File: config.mk
export PLATFORM = asap7
export DESIGN_NAME = mod_exp_engine
export DESIGN_NICKNAME = d
export VERILOG_FILES = /design/src/rtl/rsa_pkg.sv /design/src/rtl/mod_mul_serial.sv /design/src/rtl/mod_exp_engine.sv
export SDC_FILE = /design/constraint.sdc
export NUM_CORES = 1
export LEC_CHECK = 0
export BUFFER_PORTS_ARGS = -buffer_cell BUFx2_ASAP7_75t_R
export CORE_MARGIN = 1.2
export CORE_UTILIZATION = 67
export CORNER = BC
export DETAILED_ROUTE_END_ITERATION = 16
export PLACE_DENSITY = 0.87
export SETUP_SLACK_MARGIN = 5.0
export SYNTH_ARGS = -nofsm -noshare
export SYNTH_HDL_FRONTEND = slang
export SYNTH_SLANG_ARGS = --single-unit
File: constraint.sdc
# times in ps, capacitances in fF
create_clock -name clk -period 1570 [get_ports clk]
set_clock_uncertainty 20 [all_clocks]
set_input_delay 78.5 -clock clk [delete_from_list [all_inputs] [get_ports clk]]
set_output_delay 78.5 -clock clk [all_outputs]
set_load 1 [all_outputs]
File: src/rtl/rsa_pkg.sv
// Shared definitions for the RSA modular-exponentiation datapath: FSM encoding
// and latency helpers.
package rsa_pkg;

   localparam logic [2:0] ST_IDLE   = 3'd0;
   localparam logic [2:0] ST_CHECK  = 3'd1;
   localparam logic [2:0] ST_REDUCE = 3'd2;
   localparam logic [2:0] ST_MUL_R  = 3'd3;
   localparam logic [2:0] ST_SQR    = 3'd4;
   localparam logic [2:0] ST_NEXT   = 3'd5;
   localparam logic [2:0] ST_FINISH = 3'd6;

   typedef enum logic [2:0] {
      IDLE   = ST_IDLE,
      CHECK  = ST_CHECK,
      REDUCE = ST_REDUCE,
      MUL_R  = ST_MUL_R,
      SQR    = ST_SQR,
      NEXT   = ST_NEXT,
      FINISH = ST_FINISH
   } state_e;

   // Cycles from multiplier launch to its done pulse.
   function automatic int unsigned mul_lat(input int unsigned w);
      return w + 1;
   endfunction

   // Start-edge to done-high latency of the exponentiation engine.
   function automatic int unsigned exp_latency(input int unsigned w,
                                               input logic [63:0] e,
                                               input logic [63:0] m);
      int unsigned pop;
      int unsigned len;
      pop = 0;
      len = 0;
      if (m < 64'd2 || e == 64'd0) return 2;
      for (int i = 0; i < 64; i++) begin
         if (e[i]) begin
            pop = pop + 1;
            len = 32'(i + 1);
         end
      end
      return 2 + mul_lat(w) * (pop + len);
   endfunction

endpackage

File: src/rtl/mod_mul_serial.sv
// Bit-serial interleaved (Blakley) modular multiplier: res = a*b mod m.
// Requires b < m; a may be any value. go loads, mdone pulses WIDTH+1 cycles later.
module mod_mul_serial #(
   parameter int unsigned WIDTH = 16
) (
   input  logic             clk,
   input  logic             Rst,
   input  logic             go,
   input  logic [WIDTH-1:0] a,
   input  logic [WIDTH-1:0] b,
   input  logic [WIDTH-1:0] m,
   output logic [WIDTH-1:0] res,
   output logic             mdone
);
   import rsa_pkg::*;

   localparam int unsigned CW = $clog2(WIDTH + 1);
   localparam int unsigned PW = WIDTH + 2;

   logic [WIDTH-1:0] r_a;
   logic [WIDTH-1:0] r_b;
   logic [WIDTH-1:0] r_m;
   logic [PW-1:0]    r_p;
   logic [CW-1:0]    r_cnt;
   logic             r_run;
   logic             r_mdone;

   logic [PW-1:0]    w_p2;
   logic [PW-1:0]    w_s1;
   logic [PW-1:0]    w_s2;

   // One MSB-first step: P = 2P + a_i*b, then at most two subtractions of m.
   always_comb begin
      w_p2 = (r_p << 1) + (r_a[WIDTH-1] ? {2'b00, r_b} : '0);
      w_s1 = (w_p2 >= {2'b00, r_m}) ? w_p2 - {2'b00, r_m} : w_p2;
      w_s2 = (w_s1 >= {2'b00, r_m}) ? w_s1 - {2'b00, r_m} : w_s1;
   end

   always_ff @(posedge clk) begin
      if (Rst) begin
         r_a     <= '0;
         r_b     <= '0;
         r_m     <= '0;
         r_p     <= '0;
         r_cnt   <= '0;
         r_run   <= 1'b0;
         r_mdone <= 1'b0;
      end else begin
         r_mdone <= 1'b0;
         if (go) begin
            r_a   <= a;
            r_b   <= b;
            r_m   <= m;
            r_p   <= '0;
            r_cnt <= CW'(WIDTH);
            r_run <= 1'b1;
         end else if (r_run) begin
            r_p   <= w_s2;
            r_a   <= r_a << 1;
            r_cnt <= r_cnt - CW'(1);
            if (r_cnt == CW'(1)) begin
               r_run   <= 1'b0;
               r_mdone <= 1'b1;
            end
         end
      end
   end

   assign res   = r_p[WIDTH-1:0];
   assign mdone = r_mdone;

endmodule

File: src/rtl/mod_exp_engine.sv
// Modular exponentiation (right-to-left square-and-multiply) on one shared
// serial multiplier. Exponent-bit dispatch happens in each multiply's done cycle.
module mod_exp_engine #(
   parameter int unsigned WIDTH = 16
) (
   input  logic             clk,
   input  logic             Rst,
   input  logic             start,
   input  logic [WIDTH-1:0] base,
   input  logic [WIDTH-1:0] exponent,
   input  logic [WIDTH-1:0] modulus,
   output logic             busy,
   output logic             done,
   output logic             error,
   output logic [WIDTH-1:0] result
);
   import rsa_pkg::*;

   state_e           r_state;
   state_e           w_next;
   logic [WIDTH-1:0] r_base;
   logic [WIDTH-1:0] r_e;
   logic [WIDTH-1:0] r_m;
   logic [WIDTH-1:0] r_b;
   logic [WIDTH-1:0] r_r;
   logic             r_busy;
   logic             r_done;
   logic             r_error;
   logic [WIDTH-1:0] r_result;

   logic             w_go;
   logic [WIDTH-1:0] w_op_a;
   logic [WIDTH-1:0] w_op_b;
   logic [WIDTH-1:0] w_res;
   logic             w_mdone;
   logic [WIDTH-1:0] w_b_cur;
   logic [WIDTH-1:0] w_r_cur;
   logic [WIDTH-1:0] w_e_cur;

   mod_mul_serial #(.WIDTH(WIDTH)) u_mul (
      .clk   (clk),
      .Rst   (Rst),
      .go    (w_go),
      .a     (w_op_a),
      .b     (w_op_b),
      .m     (r_m),
      .res   (w_res),
      .mdone (w_mdone)
   );

   // Forward the just-finished product so the next multiply can launch this cycle.
   assign w_b_cur = (w_mdone && r_state != MUL_R) ? w_res : r_b;
   assign w_r_cur = (w_mdone && r_state == MUL_R) ? w_res : r_r;
   assign w_e_cur = (w_mdone && r_state == SQR) ? (r_e >> 1) : r_e;

   always_ff @(posedge clk) begin
      if (Rst) r_state <= IDLE;
      else     r_state <= w_next;
   end

   always_comb begin
      w_next = r_state;
      w_go   = 1'b0;
      w_op_a = '0;
      w_op_b = '0;
      case (r_state)
         IDLE: if (start) w_next = CHECK;
         CHECK: begin
            if (r_m <= WIDTH'(1) || r_e == '0) begin
               w_next = FINISH;
            end else begin
               w_next = REDUCE;
               w_go   = 1'b1;
               w_op_a = r_base;
               w_op_b = WIDTH'(1);
            end
         end
         REDUCE, MUL_R, SQR: begin
            if (w_mdone) begin
               if (r_state == MUL_R)
                  w_next = (w_e_cur[WIDTH-1:1] == '0) ? FINISH : SQR;
               else if (w_e_cur == '0)
                  w_next = FINISH;
               else
                  w_next = w_e_cur[0] ? MUL_R : SQR;
               if (w_next == MUL_R) begin
                  w_go   = 1'b1;
                  w_op_a = w_r_cur;
                  w_op_b = w_b_cur;
               end else if (w_next == SQR) begin
                  w_go   = 1'b1;
                  w_op_a = w_b_cur;
                  w_op_b = w_b_cur;
               end
            end
         end
         FINISH:  w_next = IDLE;
         default: w_next = IDLE;
      endcase
   end

   always_ff @(posedge clk) begin
      if (Rst) begin
         r_base   <= '0;
         r_e      <= '0;
         r_m      <= '0;
         r_b      <= '0;
         r_r      <= '0;
         r_busy   <= 1'b0;
         r_done   <= 1'b0;
         r_error  <= 1'b0;
         r_result <= '0;
      end else begin
         r_done <= 1'b0;
         r_b    <= w_b_cur;
         r_r    <= w_r_cur;
         r_e    <= w_e_cur;
         case (r_state)
            IDLE: begin
               if (start) begin
                  r_base  <= base;
                  r_e     <= exponent;
                  r_m     <= modulus;
                  r_busy  <= 1'b1;
                  r_error <= 1'b0;
               end
            end
            CHECK: begin
               // Modulus 0/1 yields 0; otherwise r starts at 1 (also the e==0 answer).
               r_r     <= (r_m > WIDTH'(1)) ? WIDTH'(1) : '0;
               r_error <= (r_m == '0);
            end
            FINISH: begin
               r_done   <= 1'b1;
               r_busy   <= 1'b0;
               r_result <= r_r;
            end
            default: ;
         endcase
      end
   end

   assign busy   = r_busy;
   assign done   = r_done;
   assign error  = r_error;
   assign result = r_result;

endmodule
# [Word-level counts from Yosys, hierarchy flattened]
# Cells that the tools add are included.
[word_totals] romBits=0 out_inout_bits=19 reg_bits=174 input_bits=51 mem_count=0 latch_bits=0 ram_bits=0
[classes] bitwise_logic=1 eq_ne=11 reduce_logical=19 n_lt_le_gt_ge=4 multipliers=0 n_shift=0 mux=47 div=0 addsub=4
[op_table] op="two-way mux 16 bit" n=15
[op_table] op="case mux 16 bit (2 select lines)" n=2
[op_table] op="zero test 16 bit" n=3
[op_table] op="greater-or-equal comparator 18 x 16 -> 1 bit" n=2
[op_table] op="two-way mux 3 bit" n=8
[op_table] op="adder 18 x 16 -> 18 bit" n=1
[op_table] op="two-way mux 18 bit" n=1
[op_table] op="subtractor 18 x 16 -> 18 bit" n=1
[op_table] op="two-way mux 17 bit" n=1
[op_table] op="subtractor 17 x 16 -> 17 bit" n=1
[op_table] op="> comparator 16 x 1 -> 1 bit, second input constant" n=1
[op_table] op="<= comparator 16 x 1 -> 1 bit, second input constant" n=1
[op_table] op="zero test 15 bit" n=1
[op_table] op="two-way mux 1 bit" n=13
[op_table] op="two-way mux 5 bit" n=2
[op_table] op="equality test 3 x 2 -> 1 bit, second input constant" n=3
[op_table] op="equality test 3 bit, second input constant" n=3
[op_table] op="case mux 3 bit (3 select lines)" n=1
[op_table] op="AND reduction 2 bit" n=4
[op_table] op="case mux 1 bit (2 select lines)" n=3
[op_table] op="nonzero test 2 bit" n=3
[op_table] op="OR reduction 3 bit" n=2
[op_table] op="equality test 5 x 1 -> 1 bit, second input constant" n=1
[op_table] op="subtractor 5 x 1 -> 5 bit, second input constant" n=1
[op_table] op="other kinds (10)" n=12

# [Logic depth before layout (Yosys ltp)]
# Gate-level depths: netlist of the first run.
[logic_depth] ltp_word=14 depth_mapped=32 ltp_nobuf=26

# [By module]
# Synthesis of the first run repeated with hierarchy kept, for this count alone.
[hier_totals] hier_cells=1655 area_unflattened_um2=201.773
[by_module_without_submodules] mod="mod_mul_serial" n_inst=1 cells_per_inst=1044 area_per_inst_um2=125.738
[by_module_without_submodules] mod="mod_exp_engine" n_inst=1 cells_per_inst=611 area_per_inst_um2=76.035

# [Worst setup path before layout of the first run]
# OpenSTA, ideal clock, no wires.
[synth_timing] path_type="register -> register" startpoint="register u_mul.r_a[15]" endpoint="register u_mul.r_p[6]" stages_incl_launch_ff=33 path_slack_ps=824.9 synth_period_minus_slack_ps=745.1 setup_time_ps=13.3 arrival_time_ps=711.7 n_path_buf=8 cell_sequence="DFFHQNx1 BUFx6f BUFx6f BUFx2 BUFx2 NOR2x1 FAx1 NOR3x1 AO221x1 BUFx3 XNOR2x2 XNOR2x2 OR5x1 OR4x1 OR5x1 AO211x2 AO21x1 BUFx6f BUFx12f AND3x1 OR2x2 FAx1 NAND2x1 AO21x1 OA211x2 OA31x2 AO31x2 AND3x1 OA21x2 BUFx3 OR3x1 OA211x2 AOI211x1"
[synth_via] elab_chain_cells=6
[synth_rtl] element="start: declaration" line="mod_mul_serial.sv:20" source="logic [WIDTH-1:0] r_a;"
[synth_rtl] element="start signal: assignment" line="mod_mul_serial.sv:59" source="r_a <= r_a << 1;"
[synth_rtl] element="two-way mux 16 bit (*)" line="mod_mul_serial.sv:34" source="w_p2 = (r_p << 1) + (r_a[WIDTH-1] ? {2'b00, r_b} : '0);"
[synth_rtl] element="adder 18 x 16 -> 18 bit (*)" line="mod_mul_serial.sv:34"
[synth_rtl] element="subtractor 18 x 16 -> 18 bit or greater-or-equal comparator 18 x 16 -> 1 bit (tied branches)" line="mod_mul_serial.sv:35" source="w_s1 = (w_p2 >= {2'b00, r_m}) ? w_p2 - {2'b00, r_m} : w_p2;"
[synth_rtl] element="two-way mux 18 bit (*)" line="mod_mul_serial.sv:35"
[synth_rtl] element="subtractor 17 x 16 -> 17 bit or greater-or-equal comparator 18 x 16 -> 1 bit (tied branches)" line="mod_mul_serial.sv:36" source="w_s2 = (w_s1 >= {2'b00, r_m}) ? w_s1 - {2'b00, r_m} : w_s1;"
[synth_rtl] element="two-way mux 17 bit (*)" line="mod_mul_serial.sv:36"
[synth_rtl] element="end signal: assignment" line="mod_mul_serial.sv:58" source="r_p <= w_s2;"
[synth_rtl] element="end: declaration" line="mod_mul_serial.sv:23" source="logic [PW-1:0] r_p;"
# Mark *: on every way between the ends. The rest lies on a longest branch, timed or not.
# A chain may end at the register's enable or synchronous reset.

# [Worst setup path in the final report of the first run]
[layout_timing] startpoint="register u_mul.r_a[15]" endpoint="register u_mul.r_p[16]"
# Same word-level chain as after synthesis.

==> metrics.md, run 1 <==
| Metric | Value |
|---|---|
| Nets | 1467 |
| Top cells by area, synth | DFFHQNx1 (27%), XNOR2x2 (6.5%), OA211x2 (6.4%), NAND2x1 (5.5%), AND2x2 (5.0%) |
| M4 wire len | 393 µm |
| Num CTS Buffers | 17 |
| Required time of the worst setup path | 1607 ps |
| Worst-path clk slew | 17 ps |
| Rel. slew slack | 27.9% |
| Worst Path Max Fanout | 19 |
| Hold path endpoint | r_m[11] |
| Post-synthesis net count | 1494 |
| Syn_area_per_cell | 0.129 µm² |
| Worst hold start | modulus[11] |
| Hold Vio Cnt, Final | 0 |
| CTS tree | done |
| DIE AREA | 362 µm² |
| Outcome | finished clean |
| DRT iter0 DRCs | 386 |
| Synth Instances | 1439 |
| RSZ-0062 raised after global routing | false |
| Port buffer count | 69 |
| Fin Setup TNS | 0 ps |
| GP Congestion | 0.602 |
| CTS Sinks | 174 |
| Largest net degree at the start of global routing | 88 |
| Yosys reg bits | 174 |
| Max Fclk | 1320 MHz |
| Cts hold-fix bufs | 0 |
| Worst hold path type | input port to flip-flop |
| CP Capture Type | flip-flop |
| Fraction of layout cells with a size suffix above 1 | 41.2% |
| Root buf cell | BUFx4 |
| Fin. max-slew vios | 0 |
| Largest family of logic cells by synthesized area | compound AO/OA/AOI/OAI gates |
| DRC violations left | 0 |
| Period Utilization, post-route | 48.2% |
| Die W | 19.0 µm |
| Post_cts resized | 0 |
| Most frequent cells after synthesis | DFFHQNx1 (174), NAND2x1 (116), AND2x2 (105) |
| Worst r2r path cells | 25 |
| Count leader, synth | DFFHQNx1 |
| # Max-Cap Violations | 0 |
| Startpoint Class | flip-flop |
| H-tree depth | 4 |
| GRT Total Usage | 12.3% |
| Async set-reset flop share out of synthesis | 0% |
| Top FF cell, synth | DFFHQNx1 |
| Yosys warnings | 1 |
| Final setup viols | 0 |
| Simple-Gate Fraction of Synth Area | 24.9% |
| Core area | 268 µm² |
| Syn-to-layout area delta | 3.25% |
| WP data arrival | 793 ps |
| ANT cells | 0 |
| Routed Antenna Nets | 0 |
| Hold path cells | 2 |
| XOR/XNOR share of the synthesized area | 8.78% |
| Initial Utilization | 69.1% |
| Post-synth top area share | 27.4% |
| DPL Wire Length | 2840 µm |
| Layout Utilization | 71.4% |
| Row cnt | 60 |
| Grt ovf | 0 |
| Fraction of the mapped netlist area in adder cells | 2.43% |
| Mapped Area | 185 µm² |
| Tmin final | 756 ps |
| DR pass1 iterations | 4 |
| Die height | 19.0 µm |
| Post-synthesis compound-gate area fraction | 29.1% |
| CTS max path bufs | 2 |
| IO Pins | 70 |
| First-pass GRT wire length | 5920 µm |
| R2R Path Start | u_mul.r_a[15] |
| Setup Fix Bufs, Post-CTS | 0 |
| M3 WL post-DR | 1920 µm |
| WL/cell | 2.43 µm |
| Vias per cell | 8.53 |
| Placed insts | 1513 |
| Clk Latency, worst-skew pair | 70 ps |
| Drt total wl | 3760 µm |
| Reg-to-reg critical path endpoint | u_mul.r_p[16] |
| WL M2 | 1370 µm |
| Final Instance Count excl. Fillers | 1545 |
| R2r setup slk | 814 ps |
| Worst slew pin tran | 231 ps |
| Synth unique cells | 51 |
| Sequential fraction of the synthesis area | 27.4% |
| Routed via count | 13173 |
| Critical path class | flip-flop to flip-flop |
| Vias in the first global route | 11616 |
| Area leader, netlist | DFFHQNx1 |
-- worst max-delay path: stages (launching register included) --
cell,delay (ps)
DFFHQNx1,62
OR3x1,29
INVx1,12
FAx1,78
INVx1,31
MAJx2,26
MAJx2,20
MAJx2,18
MAJx2,19
AND4x1,29
OR3x1,16
AND3x2,26
AO21x1,50
OA21x2,30
OR2x2,18
FAx1,31
NAND2x1,17
AO21x1,14
OA211x2,20
OA31x2,24
AO31x2,20
AND3x1,19
OA21x2,30
NOR2x2,36
OR3x1,32
NAND3x1,12
-- cell families after synthesis --
logic type	after synthesis
compound gates	428
xor+xnor	101
fa+ha+maj	32
buf+inv	206
flops	174
simple gates	498
-- final cells by class --
class / instances / area [µm²]
fillers: 1254 / 76.6
flip-flops and latches: 174 / 50.7
inverters: 88 / 3.86
clock buffers: 19 / 3.88
clock inverters: 13 / 3.08
well taps: 120 / 3.50
repair buffers: 72 / 5.29
multi-input cells: 1059 / 121
-- per-layer routing --
layer / track usage, % / share of wire (%) / up-vias
M7: 0 / 0 / -
M6: 0 / 0 / 0
M5: 2.24 / 2.0 / 0
M4: 2.68 / 10 / 70
M3: 25.9 / 51 / 873
M2: 28.6 / 36 / 7202
M1: - / - / 5028
-- cell usage in the layout (no fill, tap or decap), types with 10 or more instances in the layout --
cell      instances
DFFHQNx1        174
NAND2x1         115
AND2x2          105
OA211x2         101
AO21x1           91
INVx1            87
XNOR2x2          75
BUFx2            70
NOR2x1           67
OA21x2           57
AND3x1           54
OR3x1            49
AOI211x1         44
OR2x2            35
MAJx2            28
XOR2x2           22
OAI21x1          22
AOI21x1          22
OAI22x1          19
AND4x1           19
OA222x2          16
BUFx10           16
AO31x2           11
NAND3x1          10
-- stage by stage --
step,setup WS (ps),instance area (µm²),hold slack [ps]
floorplan,825,185,15.6
global placement,829,184,19.3
detailed placement,818,184,19.7
CTS,818,191,9.38
global route,796,191,6.65
finish,814,191,8.77
-- registers in the layout (all words and copies together) (netlist names) --
| signal | count |
|---|---|
| result | 16 |
| done | 1 |
| r_e | 16 |
| r_b | 16 |
| u_mul.r_run | 1 |
| r_base | 16 |
| u_mul.r_b | 16 |
| r_state | 3 |
| r_m | 16 |
| u_mul.r_a | 16 |
| busy | 1 |
| r_r | 16 |
| u_mul.r_cnt | 5 |
| u_mul.r_m | 16 |
| u_mul.r_p | 17 |
| error | 1 |
| u_mul.mdone | 1 |
-- how the worst max path moves through the flow --
stage                     cells past startpoint          start  slack, ps       endpoint
after floorplan                              32  u_mul.r_a[15]        825   u_mul.r_p[6]
after global routing                         25  u_mul.r_a[15]        796  u_mul.r_p[11]
after global placement                       25  u_mul.r_a[15]        829  u_mul.r_p[11]
after detailed placement                     25  u_mul.r_a[15]        818  u_mul.r_p[11]
after CTS                                    25  u_mul.r_a[15]        818  u_mul.r_p[11]
final                                        25  u_mul.r_a[15]        814  u_mul.r_p[16]
Power of run 1 is not shown: default switching activity piles up to over one toggle a cycle in this logic, so the estimate is an artifact.
==> run 2, diff against run 1 <==
Settings changed: CORE_UTILIZATION 67 to 62, PLACE_DENSITY 0.87 to 0.81.
Clock period 1570 ps to 720 ps, I/O delays scaled along.
==> metrics.md, run 2 (same netlist as run 1, synthesis figures left out) <==
| Metric | Value |
|---|---|
| R2r setup slk | 22 ps (-792 ps) |
| DP Worst Slack | -0.693 ps (-818 ps) |
| CP Capture Type | flip-flop |
| Multi-input logic area | 121 µm² (about the same) |
| Initial Utilization | 63.2% (-6.0 points) |
| DPL Wire Length | 2920 µm (+2.9%) |
| Root buf cell | BUFx4 |
| Hold Vio Cnt, Final | 0 (unchanged) |
| Syn-to-layout area delta | 9.58% |
| Fill count | 1309 (+4.4%) |
| Core area | 293 µm² (+9.5%) |
| Reg area | 50.7 µm² (unchanged) |
| Worst hold start | base[15] |
| Required time of the worst setup path | 761 ps (-846 ps) |
| Fin Hold WS | 2.69 ps (-6.08 ps) |
| ANT cells | 0 (unchanged) |
| Drt total wl | 4220 µm (+12%) |
| First-pass GRT wire length | 6540 µm (+10%) |
| Max Fclk | 1430 MHz (+8.4%) |
| DR pass1 iterations | 6 (+2) |
| Vias in the first global route | 12765 (+9.9%) |
| Worst slew pin tran | 241 ps (+10.6 ps) |
| Commonest non-fill, non-tap cell in the layout | BUFx2 |
| Nets | 1625 (+11%) |
| Routed via count | 14238 (+8.1%) |
| GRT Total Usage | 13.0% (+0.70 points) |
| Post_cts resized | 0 (unchanged) |
| Most frequent cells in the layout | BUFx2 (213), DFFHQNx1 (174), NAND2x1 (115) |
| Port buffer count | 69 (unchanged) |
| Setup ws final | 22.2 ps (-792 ps) |
| H-tree depth | 4 (unchanged) |
| Critical path class | flip-flop to flip-flop |
| Reg-to-reg critical path endpoint | u_mul.r_p[11] |
| Period Utilization, post-route | 96.9% (+49 points) |
| Clk Latency, worst-skew pair | 71 ps (about the same) |
| CTS max path bufs | 2 (unchanged) |
| DRC violations left | 0 (unchanged) |
| Routed Antenna Nets | 0 (unchanged) |
| DIE AREA | 387 µm² (+7.0%) |
| Fraction of layout cells with a size suffix above 1 | 47.1% (+5.9 points) |
| Tmin final | 698 ps (-58.4 ps) |
| Reg with most FFs | u_mul.r_p |
| Rel. slew slack | 24.6% (-3.3 points) |
| Outcome | finished clean |
| CTS tree | done |
| Fin. max-slew vios | 0 (unchanged) |
| Hold path endpoint | r_base[15] |
| IO Pins | 70 (unchanged) |
| Largest net degree at the start of global routing | 76 (-14%) |
| Largest register FFs | 17 (unchanged) |
| Grt ovf | 0 (unchanged) |
| DRT iter0 DRCs | 433 (+12%) |
| Die height | 19.7 µm (+3.5%) |
| Startpoint Class | flip-flop |
| Die W | 19.7 µm (+3.5%) |
| GP Congestion | 0.622 (+3.4%) |
| Num CTS Buffers | 17 (unchanged) |
| R2R Path Start | u_mul.r_a[15] |
| Worst hold path type | input port to flip-flop |
| Worst Path Max Fanout | 12 (-7) |
| Vias per cell | 8.33 (-2.3%) |
| Hold path cells | 5 (+3) |
| Final setup viols | 0 (unchanged) |
| WP data arrival | 739 ps (-54 ps) |
| Row cnt | 63 (+5.0%) |
| Worst r2r path cells | 26 (+4.0%) |
| RSZ-0062 raised after global routing | false |
| # Max-Cap Violations | 0 (unchanged) |
| WL/cell | 2.47 µm (+1.6%) |
| CTS Sinks | 174 (unchanged) |
| Worst-path clk slew | 15 ps (-2 ps) |
## run 2: area by class of cell
type                            instances  area share [%]
Clock inverter                         11            1.03
Tap cell                              126            1.81
Sequential cell                       174            25.0
Multi-Input combinational cell       1059            59.5
Timing Repair Buffer                  230            8.48
Inverter                               88            1.91
Clock buffer                           21            2.22
## run 2: worst max path at each step
stage | startpoint | endpoint | slack, ps | cells after the start
2_1_floorplan | u_mul.r_a[15] | u_mul.r_p[6] | 5 | 32
3_3_place_gp | u_mul.r_a[15] | u_mul.r_p[11] | 8 | 25
3_5_place_dp | u_mul.r_a[15] | u_mul.r_p[11] | -0.7 | 25
4_1_cts | u_mul.r_a[15] | u_mul.r_p[11] | 14 | 26
5_1_grt | u_mul.r_a[15] | u_mul.r_p[11] | 5 | 26
6_report | u_mul.r_a[15] | u_mul.r_p[11] | 22 | 26
## run 2: per-layer routing
metal / vias to the layer above / routed length [µm] / part of all wire, % / track usage (%)
M5: 0 / 90 / 2.1 / 2.62
M4: 82 / 431 / 10 / 2.52
M2: 7813 / 1500 / 35 / 29.3
M6: 0 / 0 / 0 / 0
M7: - / 0 / 0 / 0
M1: 5342 / - / - / -
M3: 1001 / 2200 / 52 / 28.1
## run 2: what timing repair did
action                     4_1_cts  5_1_grt
hold buffers                   140        4
setup buffers                    4        3
setup endpoints to repair        1       13
hold endpoints to repair        50        4
pin swaps                        2        1
## run 2: critical path, stage by stage (launching register included)
cell	delay, ps
DFFHQNx1	55
OR3x1	26
INVx1	13
FAx1	32
AOI221x1	17
AO221x1	38
XNOR2x2	34
XNOR2x2	27
OR5x1	25
OR4x1	27
OR5x1	34
AO211x2	19
AO21x1	32
AND3x1	23
OR2x2	21
FAx1	24
NAND2x1	10
AO21x1	16
OA211x2	26
OA31x2	21
AO31x2	20
AND3x1	14
OA21x2	30
NOR2x2	15
BUFx6f	17
AOI221x1	12
OA211x2	37
## run 2: metrics by stage
step	utilization (%)	std cells	cell area, µm²	TNS, ps
floorplan	-	1439	185	0
global placement	63.1	1526	185	0
detailed placement	63.1	1526	185	-0.693
CTS	69.0	1702	202	0
global route	69.2	1709	203	0
finish	69.2	1709	203	0
Power of run 2 is left out for the same reason.
==> run 3, diff against run 2 <==
Settings changed: ABC_AREA set to 1, CORE_UTILIZATION 62 to 63, PLACE_DENSITY 0.81 to 0.82.
==> metrics.md, run 3 <==
| Metric | Value |
|---|---|
| Outcome | finished clean |
| Final setup viols | 0 (unchanged) |
| Largest register FFs | 17 (unchanged) |
| Worst slew pin tran | 284 ps (+42.9 ps) |
| Fill count | 1576 (+20%) |
| Top cells by area, synth | DFFHQNx1 (25%), AOI21x1 (9.3%), NAND2x1 (9.3%), NOR2x1 (8.5%), OAI21x1 (7.3%) |
| Num CTS Buffers | 17 (unchanged) |
| Layout Utilization | 70.9% (+1.7 points) |
| Rel. slew slack | 11.2% (-13 points) |
| # Max-Cap Violations | 0 (unchanged) |
| RSZ-0062 raised after global routing | false |
| Drt total wl | 4470 µm (+5.8%) |
| R2R Path Start | u_mul.r_a[15] |
| Startpoint Class | flip-flop |
| Count leader, synth | INVx1 |
| Post-synth top area share | 25.0% (-2.5 points) |
| Fraction of layout cells with a size suffix above 1 | 29.1% (-18 points) |
| Worst Path Max Fanout | 23 (+11) |
| Hold Vio Cnt, Final | 0 (unchanged) |
| CTS tree | done |
| Reg with most FFs | u_mul.r_p |
| CP Capture Type | flip-flop |
| Fin. max-slew vios | 0 (unchanged) |
| DRT iter0 DRCs | 225 (-48%) |
| Port buffer count | 69 (unchanged) |
| Commonest non-fill, non-tap cell in the layout | INVx1 |
| Syn-to-layout area delta | 9.38% |
| Most frequent cells in the layout | INVx1 (282), BUFx2 (224), NAND2x1 (216) |
| First-pass GRT wire length | 7090 µm (+8.5%) |
| Worst hold start | modulus[1] |
| Worst hold path type | input port to flip-flop |
| Nets | 1990 (+22%) |
| Row cnt | 65 (+3.2%) |
| IO Pins | 70 (unchanged) |
| ANT cells | 0 (unchanged) |
| Die height | 20.4 µm (+3.5%) |
| Area leader, netlist | DFFHQNx1 |
| Routed via count | 15512 (+8.9%) |
| Grt ovf | 0 (unchanged) |
| Largest family of logic cells by synthesized area | compound AO/OA/AOI/OAI gates |
| WL/cell | 2.15 µm (-13%) |
| Top FF cell, synth | DFFHQNx1 |
| DPL Wire Length | 3280 µm (+12%) |
| GP Congestion | 0.592 (-4.9%) |
| Die W | 20.4 µm (+3.5%) |
| Clk Latency, worst-skew pair | 66 ps (-5 ps) |
| Period Utilization, post-route | 92.9% (-4.0 points) |
| Vias in the first global route | 14311 (+12%) |
| Core area | 314 µm² (+7.1%) |
| Mapped Area | 203 µm² (+9.8%) |
| Max Fclk | 1490 MHz (+4.3%) |
| Vias per cell | 7.46 (-10%) |
| DIE AREA | 415 µm² (+7.1%) |
| CTS Sinks | 174 (unchanged) |
| Critical path class | flip-flop to flip-flop |
| Async set-reset flop share out of synthesis | 0% (unchanged) |
| GRT Total Usage | 13.1% (+0.14 points) |
| Root buf cell | BUFx4 |
| Post-synthesis net count | 1830 (+22%) |
| Synth unique cells | 43 (-16%) |
| CTS max path bufs | 2 (unchanged) |
| DR pass1 iterations | 4 (-2) |
| WP data arrival | 702 ps (-36 ps) |
| Syn_area_per_cell | 0.114 µm² (-11%) |
| Post-synthesis compound-gate area fraction | 32.3% (+3.3 points) |
| XOR/XNOR share of the synthesized area | 4.26% (-4.5 points) |
| Yosys warnings | 1 (unchanged) |
| Synth Instances | 1775 (+23%) |
| Yosys reg bits | 174 (unchanged) |
| Most frequent cells after synthesis | INVx1 (284), NAND2x1 (216), NOR2x1 (198) |
| Crit path launch | u_mul.r_a[15] |
| Fraction of the mapped netlist area in adder cells | 0.854% (-1.6 points) |
| Largest net degree at the start of global routing | 71 (-6.6%) |
| Post_cts resized | 0 (unchanged) |
| Required time of the worst setup path | 753 ps (-8 ps) |
| DRC violations left | 0 (unchanged) |
| Initial Utilization | 64.8% (+1.6 points) |
| Routed Antenna Nets | 0 (unchanged) |
| Sequential fraction of the synthesis area | 25.0% (-2.5 points) |
| Simple-Gate Fraction of Synth Area | 27.5% (+2.6 points) |
| Fin Setup TNS | 0 ps (unchanged) |
| Tmin final | 669 ps (-28.7 ps) |
| Worst-path clk slew | 14 ps (about the same) |
| H-tree depth | 4 (unchanged) |
[run 3: timing repair]
action,CTS,global route
endpoints found under the setup margin,0,0
hold buffers,145,6
hold endpoints to repair,50,6
setup buffers,0,0
[run 3: metrics by stage]
step | instance area [µm²] | worst slack, ps | std cells | hold slack (ps)
floorplan | 203 | 106 | 1775 | 18.7
global placement | 205 | 70.8 | 1895 | 20.5
detailed placement | 205 | 60.2 | 1895 | 21.0
CTS | 222 | 62.4 | 2072 | 0.0779
global route | 222 | 27.5 | 2078 | 0.471
finish | 222 | 50.9 | 2078 | 2.70
[run 3: cell type report]
type	count	area [µm²]	share of cell area (%)
multi-input cells	1219	132	59.4
flip-flops and latches	174	50.7	22.8
repair buffers	231	17.0	7.65
inverters	292	12.9	5.82
clock buffers	24	4.56	2.05
well taps	130	3.79	1.71
clock inverters	8	1.22	0.551
[run 3: cells by family (layout without fill, tap and decap cells)]
kind of cell             Yosys count  count (layout)
AO/OA/AOI/OAI                    589             589
XOR/XNOR                          54              54
adder cells (fa/ha/maj)           11              11
buffers and inverters            382             555
flip-flops                       174             174
AND/OR/NAND/NOR                  565             565
[run 3: worst paths after layout]
path              slack [ps]  cells after the start       endpoint
setup / recovery          51                     27  u_mul.r_p[16]
hold / removal             3                      5         r_m[1]
setup reg to reg          51                     27  u_mul.r_p[16]
hold reg to reg           21                      1   u_mul.r_m[0]
[run 3: per-layer routing]
layer	wire (µm)	global-route usage, %	vias up
M4	466	2.81	69
M5	52	1.70	0
M6	0	0	0
M1	-	-	6096
M3	2390	29.0	990
M2	1560	29.4	8357
M7	0	0	-
[run 3: worst max-delay path, cell delays in order (launching register included)]
cell and delay [ps]:
DFFHQNx1 59, BUFx3 46, NOR2x2 22, XOR2x2 36
NOR2x2 16, INVx1 15, NOR2x1 18, NAND3x2 23
INVx2 10, OAI21x1 14, NAND2x1 14, XOR2x2 27
NOR2x1 16, NAND2x1 13, INVx1 11, OAI21x1 14
BUFx3 36, NAND3x1 36, AOI21x1 16, NOR2x1 20
NAND2x1 17, NOR2x1 18, NAND3x1 16, NOR2x1 12
NOR2x1 13, NAND2x2 39, OAI21x1 19, AOI21x1 11
Power of run 3 is left out for the same reason.
